<file path="config.mk">
export PLATFORM = asap7
export DESIGN_NAME = instruction_fetch_queue
export DESIGN_NICKNAME = d
export VERILOG_FILES = /design/src/rtl/instruction_fetch_queue.sv
export SDC_FILE = /design/constraint.sdc
export NUM_CORES = 1
export LEC_CHECK = 0
export BUFFER_PORTS_ARGS = -buffer_cell BUFx2_ASAP7_75t_R
export CAP_MARGIN = 20
export CORE_AREA = 1 1 18.6 36.2
export CORNER = TC
export DETAILED_ROUTE_END_ITERATION = 16
export DIE_AREA = 0 0 19.6 37.2
export PLACE_DENSITY_LB_ADDON = 0.1
export REMOVE_ABC_BUFFERS = 1
export SYNTH_ARGS = -nofsm -noshare
export SYNTH_HDL_FRONTEND = slang
export SYNTH_SLANG_ARGS = --single-unit
export TNS_END_PERCENT = 20
</file>
<file path="constraint.sdc">
# times in ps, capacitances in fF
create_clock -name iClk -period 1450 [get_ports iClk]
set_input_delay 145 -clock iClk [delete_from_list [all_inputs] [get_ports iClk]]
set_output_delay 145 -clock iClk [all_outputs]
set_load 2 [all_outputs]
</file>
<file path="src/rtl/instruction_fetch_queue.sv">
// instruction_fetch_queue
//   Fetch stage: owns the PC, issues credit-limited pipelined requests to instruction
//   memory, buffers returned instructions in a DEPTH-entry FIFO and hands them to decode
//   over a valid/ready handshake. Redirect commands flush the queue and drop stale
//   in-flight responses.
//
//   Optional feature macro: FETCH_BYPASS_EN
//     When defined, a kept response arriving while the queue is empty is presented to
//     decode in the same cycle (and skips the queue if decode takes it).
//
// Ports
//   iClk, iReset                 clock, asynchronous active-high reset
//   oInstrMemAddress/Valid       request address (PC) and request valid
//   iInstrMemReady               request accepted when valid && ready
//   iInstrMemData/DataValid      in-order response data and strobe
//   oInstruction/oPC/oNextPC     head-of-queue instruction, its address, address + 1
//   oInstValid, iInstReady       decode handshake
//   iOffset                      jump offset (low 26 bits of the jump target)
//   iBranchAddr/iBranchMissAddr/iRetAddr   redirect targets
//   iBranchCmd/iBranchMissCmd/iJumpCmd/iRetCmd   redirect commands
//   iHalt                        stop issuing new requests

module instruction_fetch_queue #(
    parameter int unsigned           ADDR_W   = 32,
    parameter int unsigned           DATA_W   = 32,
    parameter int unsigned           DEPTH    = 4,
    parameter logic [ADDR_W-1:0]     RESET_PC = '0
) (
    input  logic              iClk,
    input  logic              iReset,
    output logic [ADDR_W-1:0] oInstrMemAddress,
    output logic              oInstrMemValid,
    input  logic              iInstrMemReady,
    input  logic [DATA_W-1:0] iInstrMemData,
    input  logic              iInstrMemDataValid,
    output logic [DATA_W-1:0] oInstruction,
    output logic [ADDR_W-1:0] oPC,
    output logic [ADDR_W-1:0] oNextPC,
    output logic              oInstValid,
    input  logic              iInstReady,
    input  logic [25:0]       iOffset,
    input  logic [ADDR_W-1:0] iBranchAddr,
    input  logic [ADDR_W-1:0] iBranchMissAddr,
    input  logic [ADDR_W-1:0] iRetAddr,
    input  logic              iBranchCmd,
    input  logic              iBranchMissCmd,
    input  logic              iJumpCmd,
    input  logic              iRetCmd,
    input  logic              iHalt
);

    localparam int unsigned PTR_W = $clog2(DEPTH);
    localparam int unsigned CNT_W = PTR_W + 1;
    localparam logic [CNT_W:0] DEPTH_C = (CNT_W + 1)'(DEPTH);

    logic [ADDR_W-1:0] pcQ;
    logic [ADDR_W-1:0] respPcQ;     // address of the next response that will be kept
    logic [PTR_W-1:0]  headQ;
    logic [PTR_W-1:0]  tailQ;
    logic [CNT_W-1:0]  countQ;
    logic [CNT_W-1:0]  inflightQ;
    logic [CNT_W-1:0]  discardQ;    // stale responses still to be dropped

    logic [DATA_W-1:0] dataMem [DEPTH];
    logic [ADDR_W-1:0] pcMem   [DEPTH];

    logic              redirect;
    logic [ADDR_W-1:0] target;
    logic              queueValid;
    logic              respKeep;
    logic              bypassActive;
    logic              accept;
    logic              pop;
    logic              push;

    assign redirect   = iBranchCmd | iBranchMissCmd | iJumpCmd | iRetCmd;
    assign queueValid = (countQ != '0);
    assign respKeep   = iInstrMemDataValid && !redirect && (discardQ == '0);

`ifdef FETCH_BYPASS_EN
    assign bypassActive = respKeep && !queueValid;
`else
    assign bypassActive = 1'b0;
`endif

    always_comb begin
        target = {oNextPC[ADDR_W-1:26], iOffset};
        if (iBranchMissCmd) begin
            target = iBranchMissAddr;
        end else if (iRetCmd) begin
            target = iRetAddr;
        end else if (iBranchCmd) begin
            target = iBranchAddr;
        end
    end

    always_comb begin
        oInstruction = '0;
        oPC          = '0;
        if (queueValid) begin
            oInstruction = dataMem[headQ];
            oPC          = pcMem[headQ];
        end else if (bypassActive) begin
            oInstruction = iInstrMemData;
            oPC          = respPcQ;
        end
    end

    assign oInstValid = queueValid || bypassActive;
    assign oNextPC    = oInstValid ? oPC + ADDR_W'(1) : '0;

    // Credit rule: queued entries plus outstanding requests never exceed DEPTH.
    assign oInstrMemValid   = !iReset && !iHalt && !redirect &&
                              (({1'b0, countQ} + {1'b0, inflightQ}) < DEPTH_C);
    assign oInstrMemAddress = pcQ;

    assign accept = oInstrMemValid && iInstrMemReady;
    assign pop    = queueValid && iInstReady && !redirect;
    // A bypassed instruction taken by decode this cycle never enters the queue.
    assign push   = respKeep && !(bypassActive && iInstReady);

    always_ff @(posedge iClk or posedge iReset) begin
        if (iReset) begin
            pcQ       <= RESET_PC;
            respPcQ   <= RESET_PC;
            headQ     <= '0;
            tailQ     <= '0;
            countQ    <= '0;
            inflightQ <= '0;
            discardQ  <= '0;
        end else begin
            inflightQ <= inflightQ + CNT_W'(accept) - CNT_W'(iInstrMemDataValid);
            if (redirect) begin
                pcQ      <= target;
                respPcQ  <= target;
                headQ    <= '0;
                tailQ    <= '0;
                countQ   <= '0;
                discardQ <= inflightQ - CNT_W'(iInstrMemDataValid);
            end else begin
                if (accept) begin
                    pcQ <= pcQ + ADDR_W'(1);
                end
                if (respKeep) begin
                    respPcQ <= respPcQ + ADDR_W'(1);
                end
                if (pop) begin
                    headQ <= headQ + PTR_W'(1);
                end
                if (push) begin
                    tailQ <= tailQ + PTR_W'(1);
                end
                countQ <= countQ + CNT_W'(push) - CNT_W'(pop);
                if (iInstrMemDataValid && (discardQ != '0)) begin
                    discardQ <= discardQ - CNT_W'(1);
                end
            end
        end
    end

    always_ff @(posedge iClk) begin
        if (push) begin
            dataMem[tailQ] <= iInstrMemData;
            pcMem[tailQ]   <= respPcQ;
        end
    end

endmodule

</file>
* Yosys cells after proc, flatten, opt, wreduce, memory -nomap -nowiden
Memories as Yosys holds them, arrays and structs flattened.
Index checks and enable logic that the tools add are counted.
** Operators by class
- Bitwise gates (word level) :: 3
- Order comparisons :: 1
- Multiplexer cells :: 19
- Reductions and logical operators :: 19
- Add/sub/neg operators :: 12
** Operators by type and width (count)
- 32-bit two-way mux :: 10
- 32-bit by 1-bit adder with 32-bit output (second input constant) :: 3
- 1-bit logical AND :: 9
- 3-bit two-way mux :: 3
- 3-bit by 1-bit subtractor with 3-bit output :: 3
- 2-bit two-way mux :: 4
- 2-bit nonzero test :: 4
- 3-bit by 1-bit adder with 3-bit output :: 2
- 3-bit nonzero test :: 2
- 2-bit by 1-bit adder with 2-bit output (second input constant) :: 2
- 3-bit by 3-bit adder with 4-bit output :: 1
- 4-bit by 3-bit less-than comparator with 1-bit output (second input constant) :: 1
- 1-bit logical NOT :: 3
- 3-bit logical NOT :: 1
- 1-bit bitwise OR :: 3
- 3-bit by 1-bit subtractor with 3-bit output (second input constant) :: 1
- 1-bit two-way mux :: 2
** Word-level totals
- Output and inout bits :: 130
- Input bits :: 164
- Register bits :: 77
- Memories kept :: 2
- Memory bits (writable) :: 256
** Memories
- dataMem :: words 4, bits a word 32, rd ports 1, clocked after memory_dff 0, write ports 1, line 64 : logic [DATA_W-1:0] dataMem [DEPTH];
- pcMem :: words 4, bits a word 32, rd ports 1, clocked after memory_dff 0, write ports 1, line 65 : logic [ADDR_W-1:0] pcMem [DEPTH];

* Logic depth before layout (Yosys ltp)
Gate-level depths: netlist (run 1).
- Depth after elaboration :: 9
- Mapped depth :: 13

* Worst setup path after synthesis (run 1)
No wires, ideal clock.
- Kind :: register -> output
- Start :: reg headQ[0]
- End :: out oNextPC[22]
- Arrival time :: 425.7 ps
- Stages on the path, launching flop included :: 13
- Path buffers :: 4
- Path slack :: 879.3 ps
- Path through :: DFFASRHQNx1 BUFx3 INVx2 BUFx2 OAI21x1 AO21x1 AND5x1 AND3x1 BUFx2 BUFx2 AND3x1 AND3x1 OA21x2
** Between the ends
- Cells in the longest elaborated chain, start to end :: 4
** Ends and longest elaborated chain
- start: declaration :: line 58 : logic [PTR_W-1:0] headQ;
- start signal: assignment :: line 148 : headQ <= headQ + PTR_W'(1);
- memory 4 x 32 bit
- 32-bit two-way mux :: line 100 : if (queueValid) begin
- 32-bit by 1-bit adder with 32-bit output :: line 110 : assign oNextPC = oInstValid ? oPC + ADDR_W'(1) : '0;
- 32-bit two-way mux :: line 110
- end: declaration :: line 38 : output logic [ADDR_W-1:0] oNextPC,
No other way between the ends.

* Worst setup path after layout (run 1)
Ends and elaborated chain as after synthesis.

==> results_dict.tcl, run 1 <==
set metrics [dict create \
    rows 130 \
    place_area_sq_um 295 \
    yosysWarnings 1 \
    use_m4 0.0356 \
    design_area_sq_um 303 \
    portBuffers 293 \
    worst-path-buf-inv 3 \
    maxCapViolCount 0 \
    grt_pass1_wl_mm 9.64 \
    clk_pin_slew_ps 18 \
    max_slew_margin 0.245 \
    via_per_inst 7.22 \
    nFillCells 3367 \
    synth-seq-cells 333 \
    clock_power_share 0.289 \
    dieHeight_um 37.2 \
    ff2ff_path_depth 10 \
    initial_core_util 0.444 \
    cp.depth 10 \
    p_leak_nw 289 \
    worstPathRequired_ps 1305 \
    crit_type "reg2out" \
    drc_errors 0 \
    fp.dieW_um 19.6 \
    ys_types 38 \
    p_seq_frac 0.495 \
    m3_usage 0.192 \
    areaGrowthSynthToFinish_pct 10.7 \
    min_period_over_period 0.586 \
    crit_fanout 119 \
    tightest_slew_ps 242 \
    cp.arrival_ps 705 \
    clock_skew_ps 9.94 \
    power_density_nw_per_um2 2260 \
    netlist_area_sq_um 273 \
    clock_latency_ps 91 \
    grt_use_total 0.101 \
    grt_busiest_layer "M2" \
    sw_frac_of_total 0.286 \
    vias 19500 \
    r2r_start "headQ[0]$_DFFE_PP0P_" \
    clock_sinks 333 \
    finalWirelength_mm 6.28 \
    antenna_cells 0 \
    finalPower_w 0.000683 \
    syn_area_per_cell_sq_um 0.124 \
    cp_top_family "simple AND/OR/NAND/NOR gates" \
    wl_per_cell_um 2.32 \
    grt.overflow.total 0 \
    rsz0062_at_grt "no" \
    cp-start-kind "flop" \
    critical_path.endpoint "oNextPC[22]" \
    die_area_sq_um 729 \
    io_pins 294 \
    setup_slack_ps 600 \
    grt_max_degree 121 \
    path_cells "BUFx6f > INVx2 > OA211x2 > AOI211x1 > AND5x1 > AND3x1 > AND3x1 > AND3x1 > OA21x2 > BUFx2" \
    syn_inst 2197 \
    pwr-share-comb 0.216 \
    drive_above_1_share 0.353 \
    status "finished, final reports clean" \
    root_buffer "BUFx8" \
    cts_resized 0 \
    hold_path_class "reg2reg" \
    rrSetupSlack_ps 778 \
    end_kind "output pin" \
    cts.htree.levels 1 \
    drt_iter0_markers 378 \
    fmax_mhz 1180 \
    finalMaxSlewViolations 0 \
    finalHoldViolCount 0 \
    synth-seq-area-share 0.380 \
    antenna_left 0 \
    cts-hold-fix-buffers 0 \
    critical_path.startpoint "headQ[0]$_DFFE_PP0P_" \
    internal_power_w 0.000487 \
    crit_path_top_delay_cell "AND3x1" \
    slowest_delay_ps 99 \
    critPathMostFrequentCell "AND3x1" \
    pre_cts_slack_ps 684 \
    place_hpwl_mm 4.35 \
    first_pass_iters 4 \
    place_congestion 0.540 \
    timing.rr.end "oInstrMemAddress[28]$_DFFE_PP0P_" \
    ir_drop_uv 878 \
    grt_use_m2 0.256 \
    cts_tree "built" \
    finalSetupViolations 0 \
    numCtsBuffers 18 \
    clk_path_buf_depth 3 \
    nNetsFinal 2600 \
    post-route-min-period_ps 850 \
    grt_pass1_vias 17500 \
    p_switching_w 0.000195 \
    coreArea_sq_um 616 \
    post-cts-setup-buffers 0 \
]
==> per-layer routing <==
layer / routed length (um) / vias to the layer above / share of wire
M1: - / 7794 / -
M2: 2790 / 10800 / 0.44
M3: 2810 / 904 / 0.45
M4: 600 / 81 / 0.096
M5: 89 / 0 / 0.014
M6: 0 / 0 / 0
M7: 0 / - / 0
==> power by group through the flow <==
stage | registers, W | logic [W] | clock network [W]
final | 0.000338 | 0.000147 | 0.000197
after global routing | 0.000340 | 0.000155 | 0.000207
after CTS | 0.000339 | 0.000148 | 0.000200
after detailed placement | 0.000347 | 0.000147 | 0
after global placement | 0.000348 | 0.000146 | 0
after floorplan | 0.000343 | 0.000121 | 0
==> worst min path at each step <==
stage                      startpoint                      to  cells after the start
3_3_place_gp   pcMem[2][12]$_DFFE_PP_  pcMem[2][12]$_DFFE_PP_                      1
3_5_place_dp   pcMem[2][12]$_DFFE_PP_  pcMem[2][12]$_DFFE_PP_                      1
2_1_floorplan  pcMem[2][13]$_DFFE_PP_  pcMem[2][13]$_DFFE_PP_                      1
6_report       pcMem[2][12]$_DFFE_PP_  pcMem[2][12]$_DFFE_PP_                      1
4_1_cts        pcMem[2][12]$_DFFE_PP_  pcMem[2][12]$_DFFE_PP_                      1
5_1_grt        pcMem[2][13]$_DFFE_PP_  pcMem[2][13]$_DFFE_PP_                      1
==> registers in the layout, summed over array words and instances, names as in the netlist <==
register,cells
pcMem,128
inflightQ,3
countQ,3
oInstrMemAddress,32
dataMem,128
discardQ,3
tailQ,2
respPcQ,32
headQ,2
==> metrics by stage <==
step | util | TNS (ps) | cells | hold WS [ps]
global route | 0.492 | 0 | 2707 | 53.3
global placement | 0.479 | 0 | 2675 | 51.3
floorplan | - | -1574 | 2097 | 50.1
detailed placement | 0.479 | 0 | 2675 | 51.8
CTS | 0.492 | 0 | 2707 | 51.8
finish | 0.492 | 0 | 2707 | 51.3
==> cell usage after synthesis <==
library cell    n  area (sq um)
OA211x2       114          13.3
AND2x2        131          11.5
OAI22x1         1         0.146
OR4x1          20          2.04
MAJx2           1         0.131
AO21x1        291          25.5
OAI21x1        41          4.78
OR3x1          52          4.55
FAx1            1         0.204
BUFx3           1        0.0875
AOI221x1        1         0.204
OR5x1           5         0.583
AO221x1         1         0.146
NAND2x1       292          25.5
NOR2x1         94          8.22
BUFx2         175          12.8
DFFHQNx1      256          74.6
AO211x2         8          1.87
AO32x1          7         0.816
AND5x1          7         0.816
AOI21x1        57          6.65
AOI22x1        18          2.62
AND4x1         15          1.53
OR3x2           1         0.102
OA21x2        173          17.7
TIEHIx1         1        0.0437
AO31x2          1         0.233
OA221x2         4         0.933
DFFASRHQNx1    77          29.2
AND3x1         78          6.82
XNOR2x2        22          3.53
INVx1         181          7.92
OA22x2          5         0.729
AOI211x1        9          1.57
OR2x2          37          3.24
NAND3x1         4         0.642
INVx2           1        0.0583
XOR2x2         14          2.25
==> final cells by class <==
cell class	count	area (sq um)	area share
clock buffer	24	6.46	0.0213
clock inverter	8	1.01	0.00332
inverter	182	8.02	0.0265
multi-input combinational	1505	149	0.491
sequential	333	104	0.343
tap	260	7.58	0.0250
tie	77	3.37	0.0111
timing repair buffer	318	23.7	0.0783
==> cell usage in the layout (no fill, tap or decap), drive strengths merged, types with 9 or more instances in the layout <==
cell       synthesis  final
TIEHI              1     77
INV              182    189
OR3               53     53
AND4              15     15
AOI22             18     18
AOI211             9      9
OA211            114    114
OAI21             41     41
BUF              176    342
NAND2            292    292
XOR2              14     14
OR4               20     20
AND2             131    131
AOI21             57     57
DFFASRHQN         77     77
AND3              78     78
XNOR2             22     22
DFFHQN           256    256
OA21             173    173
AO21             291    291
OR2               37     37
NOR2              94     94
==> logic make-up after synthesis <==
kind of cell,share of synthesized area
buffers and inverters,0.0761
flip-flops,0.380
adder cells (fa/ha/maj),0.00123
XOR/XNOR,0.0211
AND/OR/NAND/NOR,0.240
other,0.000160
AO/OA/AOI/OAI,0.282
No activity file was read; power rests on OpenSTA's default activity.
==> run 2, diff against run 1 <==
==> constraint.sdc (replaced) <==
# times in ps, capacitances in fF
create_clock -name iClk -period 860 [get_ports iClk]
set_input_delay 86 -clock iClk [delete_from_list [all_inputs] [get_ports iClk]]
set_output_delay 86 -clock iClk [all_outputs]
set_load 2 [all_outputs]
==> results_dict.tcl, run 2 (same netlist as run 1, synthesis figures left out) <==
set metrics [dict create \
    nNetsFinal 2603 \
    crit_fanout 174 \
    status "finished, final reports clean" \
    clock_skew_ps 9.41 \
    rsz0062_at_grt "no" \
    die_area_sq_um 729 \
    clk_path_buf_depth 3 \
    design_area_sq_um 304 \
    dp.cells 2678 \
    finalMaxSlewViolations 0 \
    r2r_start "headQ[0]$_DFFE_PP0P_" \
    initial_core_util 0.444 \
    clock_sinks 333 \
    tightest_slew_ps 243 \
    numCtsBuffers 18 \
    path_cells "BUFx10 > AND2x2 > AO21x1 > AOI211x1 > AND5x1 > AND3x1 > AND3x1 > AND3x1 > OA21x2 > BUFx2" \
    drc_errors 0 \
    antenna_cells 0 \
    fp.dieW_um 19.6 \
    slowest_delay_ps 87 \
    end_kind "output pin" \
    cts.htree.levels 1 \
    place_congestion 0.545 \
    final_util 0.493 \
    maxCapViolCount 0 \
    wl_m4_um 657 \
    worstPathRequired_ps 774 \
    first_pass_iters 4 \
    timing.rr.end "respPcQ[28]$_DFFE_PP0P_" \
    rows 130 \
    place_hpwl_mm 4.33 \
    wl_m2_mm 2.67 \
    cp.arrival_ps 644 \
    cts_resized 0 \
    cts_tree "built" \
    antenna_left 0 \
    tns_ps 0 \
    dr_wl_m3_mm 2.86 \
    ir_drop_uv 1780 \
    clock_latency_ps 90 \
    coreArea_sq_um 616 \
    critical_path.startpoint "headQ[0]$_DFFE_PP0P_" \
    drt_iter0_markers 352 \
    max_slew_margin 0.239 \
    cts-hold-fix-buffers 0 \
    critical_path.endpoint "oNextPC[22]" \
    fmax_mhz 1370 \
    ff2ff_path_depth 10 \
    dieHeight_um 37.2 \
    critPathMostFrequentCell "AND3x1" \
    wl_per_cell_um 2.31 \
    root_buffer "BUFx8" \
    grt.overflow.total 0 \
    post-cts-setup-buffers 0 \
    finalPower_w 0.00116 \
    cp-start-kind "flop" \
    grt_pass1_wl_mm 9.64 \
    grt_max_degree 175 \
    min_period_over_period 0.849 \
    hold_path_class "in2async" \
    drive_above_1_share 0.354 \
    vias 19500 \
    p_leak_nw 291 \
    via_per_inst 7.20 \
    final-instance-count-excl-fill 2710 \
    reg.largest.list "dataMem: 128 flops, pcMem: 128 flops" \
    finalWirelength_mm 6.27 \
    layout_commonest_cell "BUFx2" \
    io_pins 294 \
    grt_use_total 0.101 \
    rrSetupSlack_ps 255 \
    areaGrowthSynthToFinish_pct 11.1 \
    layout_common_cells "BUFx2, NAND2x1, AO21x1" \
    clk_pin_slew_ps 21 \
    grt_pass1_vias 17600 \
    portBuffers 293 \
    crit_type "reg2out" \
    post-route-min-period_ps 730 \
    crit_path_top_delay_cell "AND3x1" \
    finalSetupViolations 0 \
    nFillCells 3390 \
    place_area_sq_um 296 \
    finalHoldViolCount 0 \
    power_density_nw_per_um2 3830 \
]
==> run 2: how the worst min path moves through the flow <==
| stage | start | to | slack [ps] |
|---|---|---|---|
| 2_1_floorplan | pcMem[2][13]$_DFFE_PP_ | pcMem[2][13]$_DFFE_PP_ | 50 |
| 3_3_place_gp | pcMem[2][12]$_DFFE_PP_ | pcMem[2][12]$_DFFE_PP_ | 51 |
| 3_5_place_dp | pcMem[2][12]$_DFFE_PP_ | pcMem[2][12]$_DFFE_PP_ | 52 |
| 4_1_cts | iInstrMemData[10] | dataMem[0][10]$_DFFE_PP_ | 13 |
| 5_1_grt | iInstrMemData[14] | dataMem[2][14]$_DFFE_PP_ | 14 |
| 6_report | iReset | discardQ[1]$_DFFE_PP0P_ | 18 |
==> run 2: critical path: cells and delay by family, from the launching register on <==
kind | cells | cell delay (ps)
buffers and inverters | 2 | 75
AO/OA/AOI/OAI | 3 | 74
flip-flops | 1 | 69
AND/OR/NAND/NOR | 5 | 285
==> run 2: area by class of cell <==
type                            count  area [sq um]  area share
Multi-Input combinational cell   1505           149       0.490
Sequential cell                   333           104       0.342
Timing Repair Buffer              321          24.2      0.0795
Inverter                          182          8.02      0.0264
Tap cell                          260          7.58      0.0250
Clock buffer                       28          7.32      0.0241
Tie cell                           77          3.37      0.0111
Clock inverter                      4         0.642     0.00211
==> run 2: per-stage QoR <==
step	hold slack (ps)	setup slack [ps]
floorplan	50.1	-643
global placement	51.3	243
detailed placement	51.8	236
CTS	13.0	138
global route	14.2	98.8
finish	17.8	130
==> run 2: where the power goes <==
part	internal (W)	leakage, nW	switching (W)
clock	0.000181	11.9	0.000165
combinational	0.000140	211	0.000108
sequential	0.000518	68.1	0.0000518
total	0.000839	291	0.000325
==> run 2: metal layers <==
layer / track usage / vias to the layer above / share of wire
M7: 0 / - / 0
M6: 0 / 0 / 0
M5: 0.0134 / 0 / 0.014
M4: 0.0354 / 81 / 0.10
M3: 0.195 / 941 / 0.46
M2: 0.253 / 10700 / 0.43
M1: - / 7800 / -
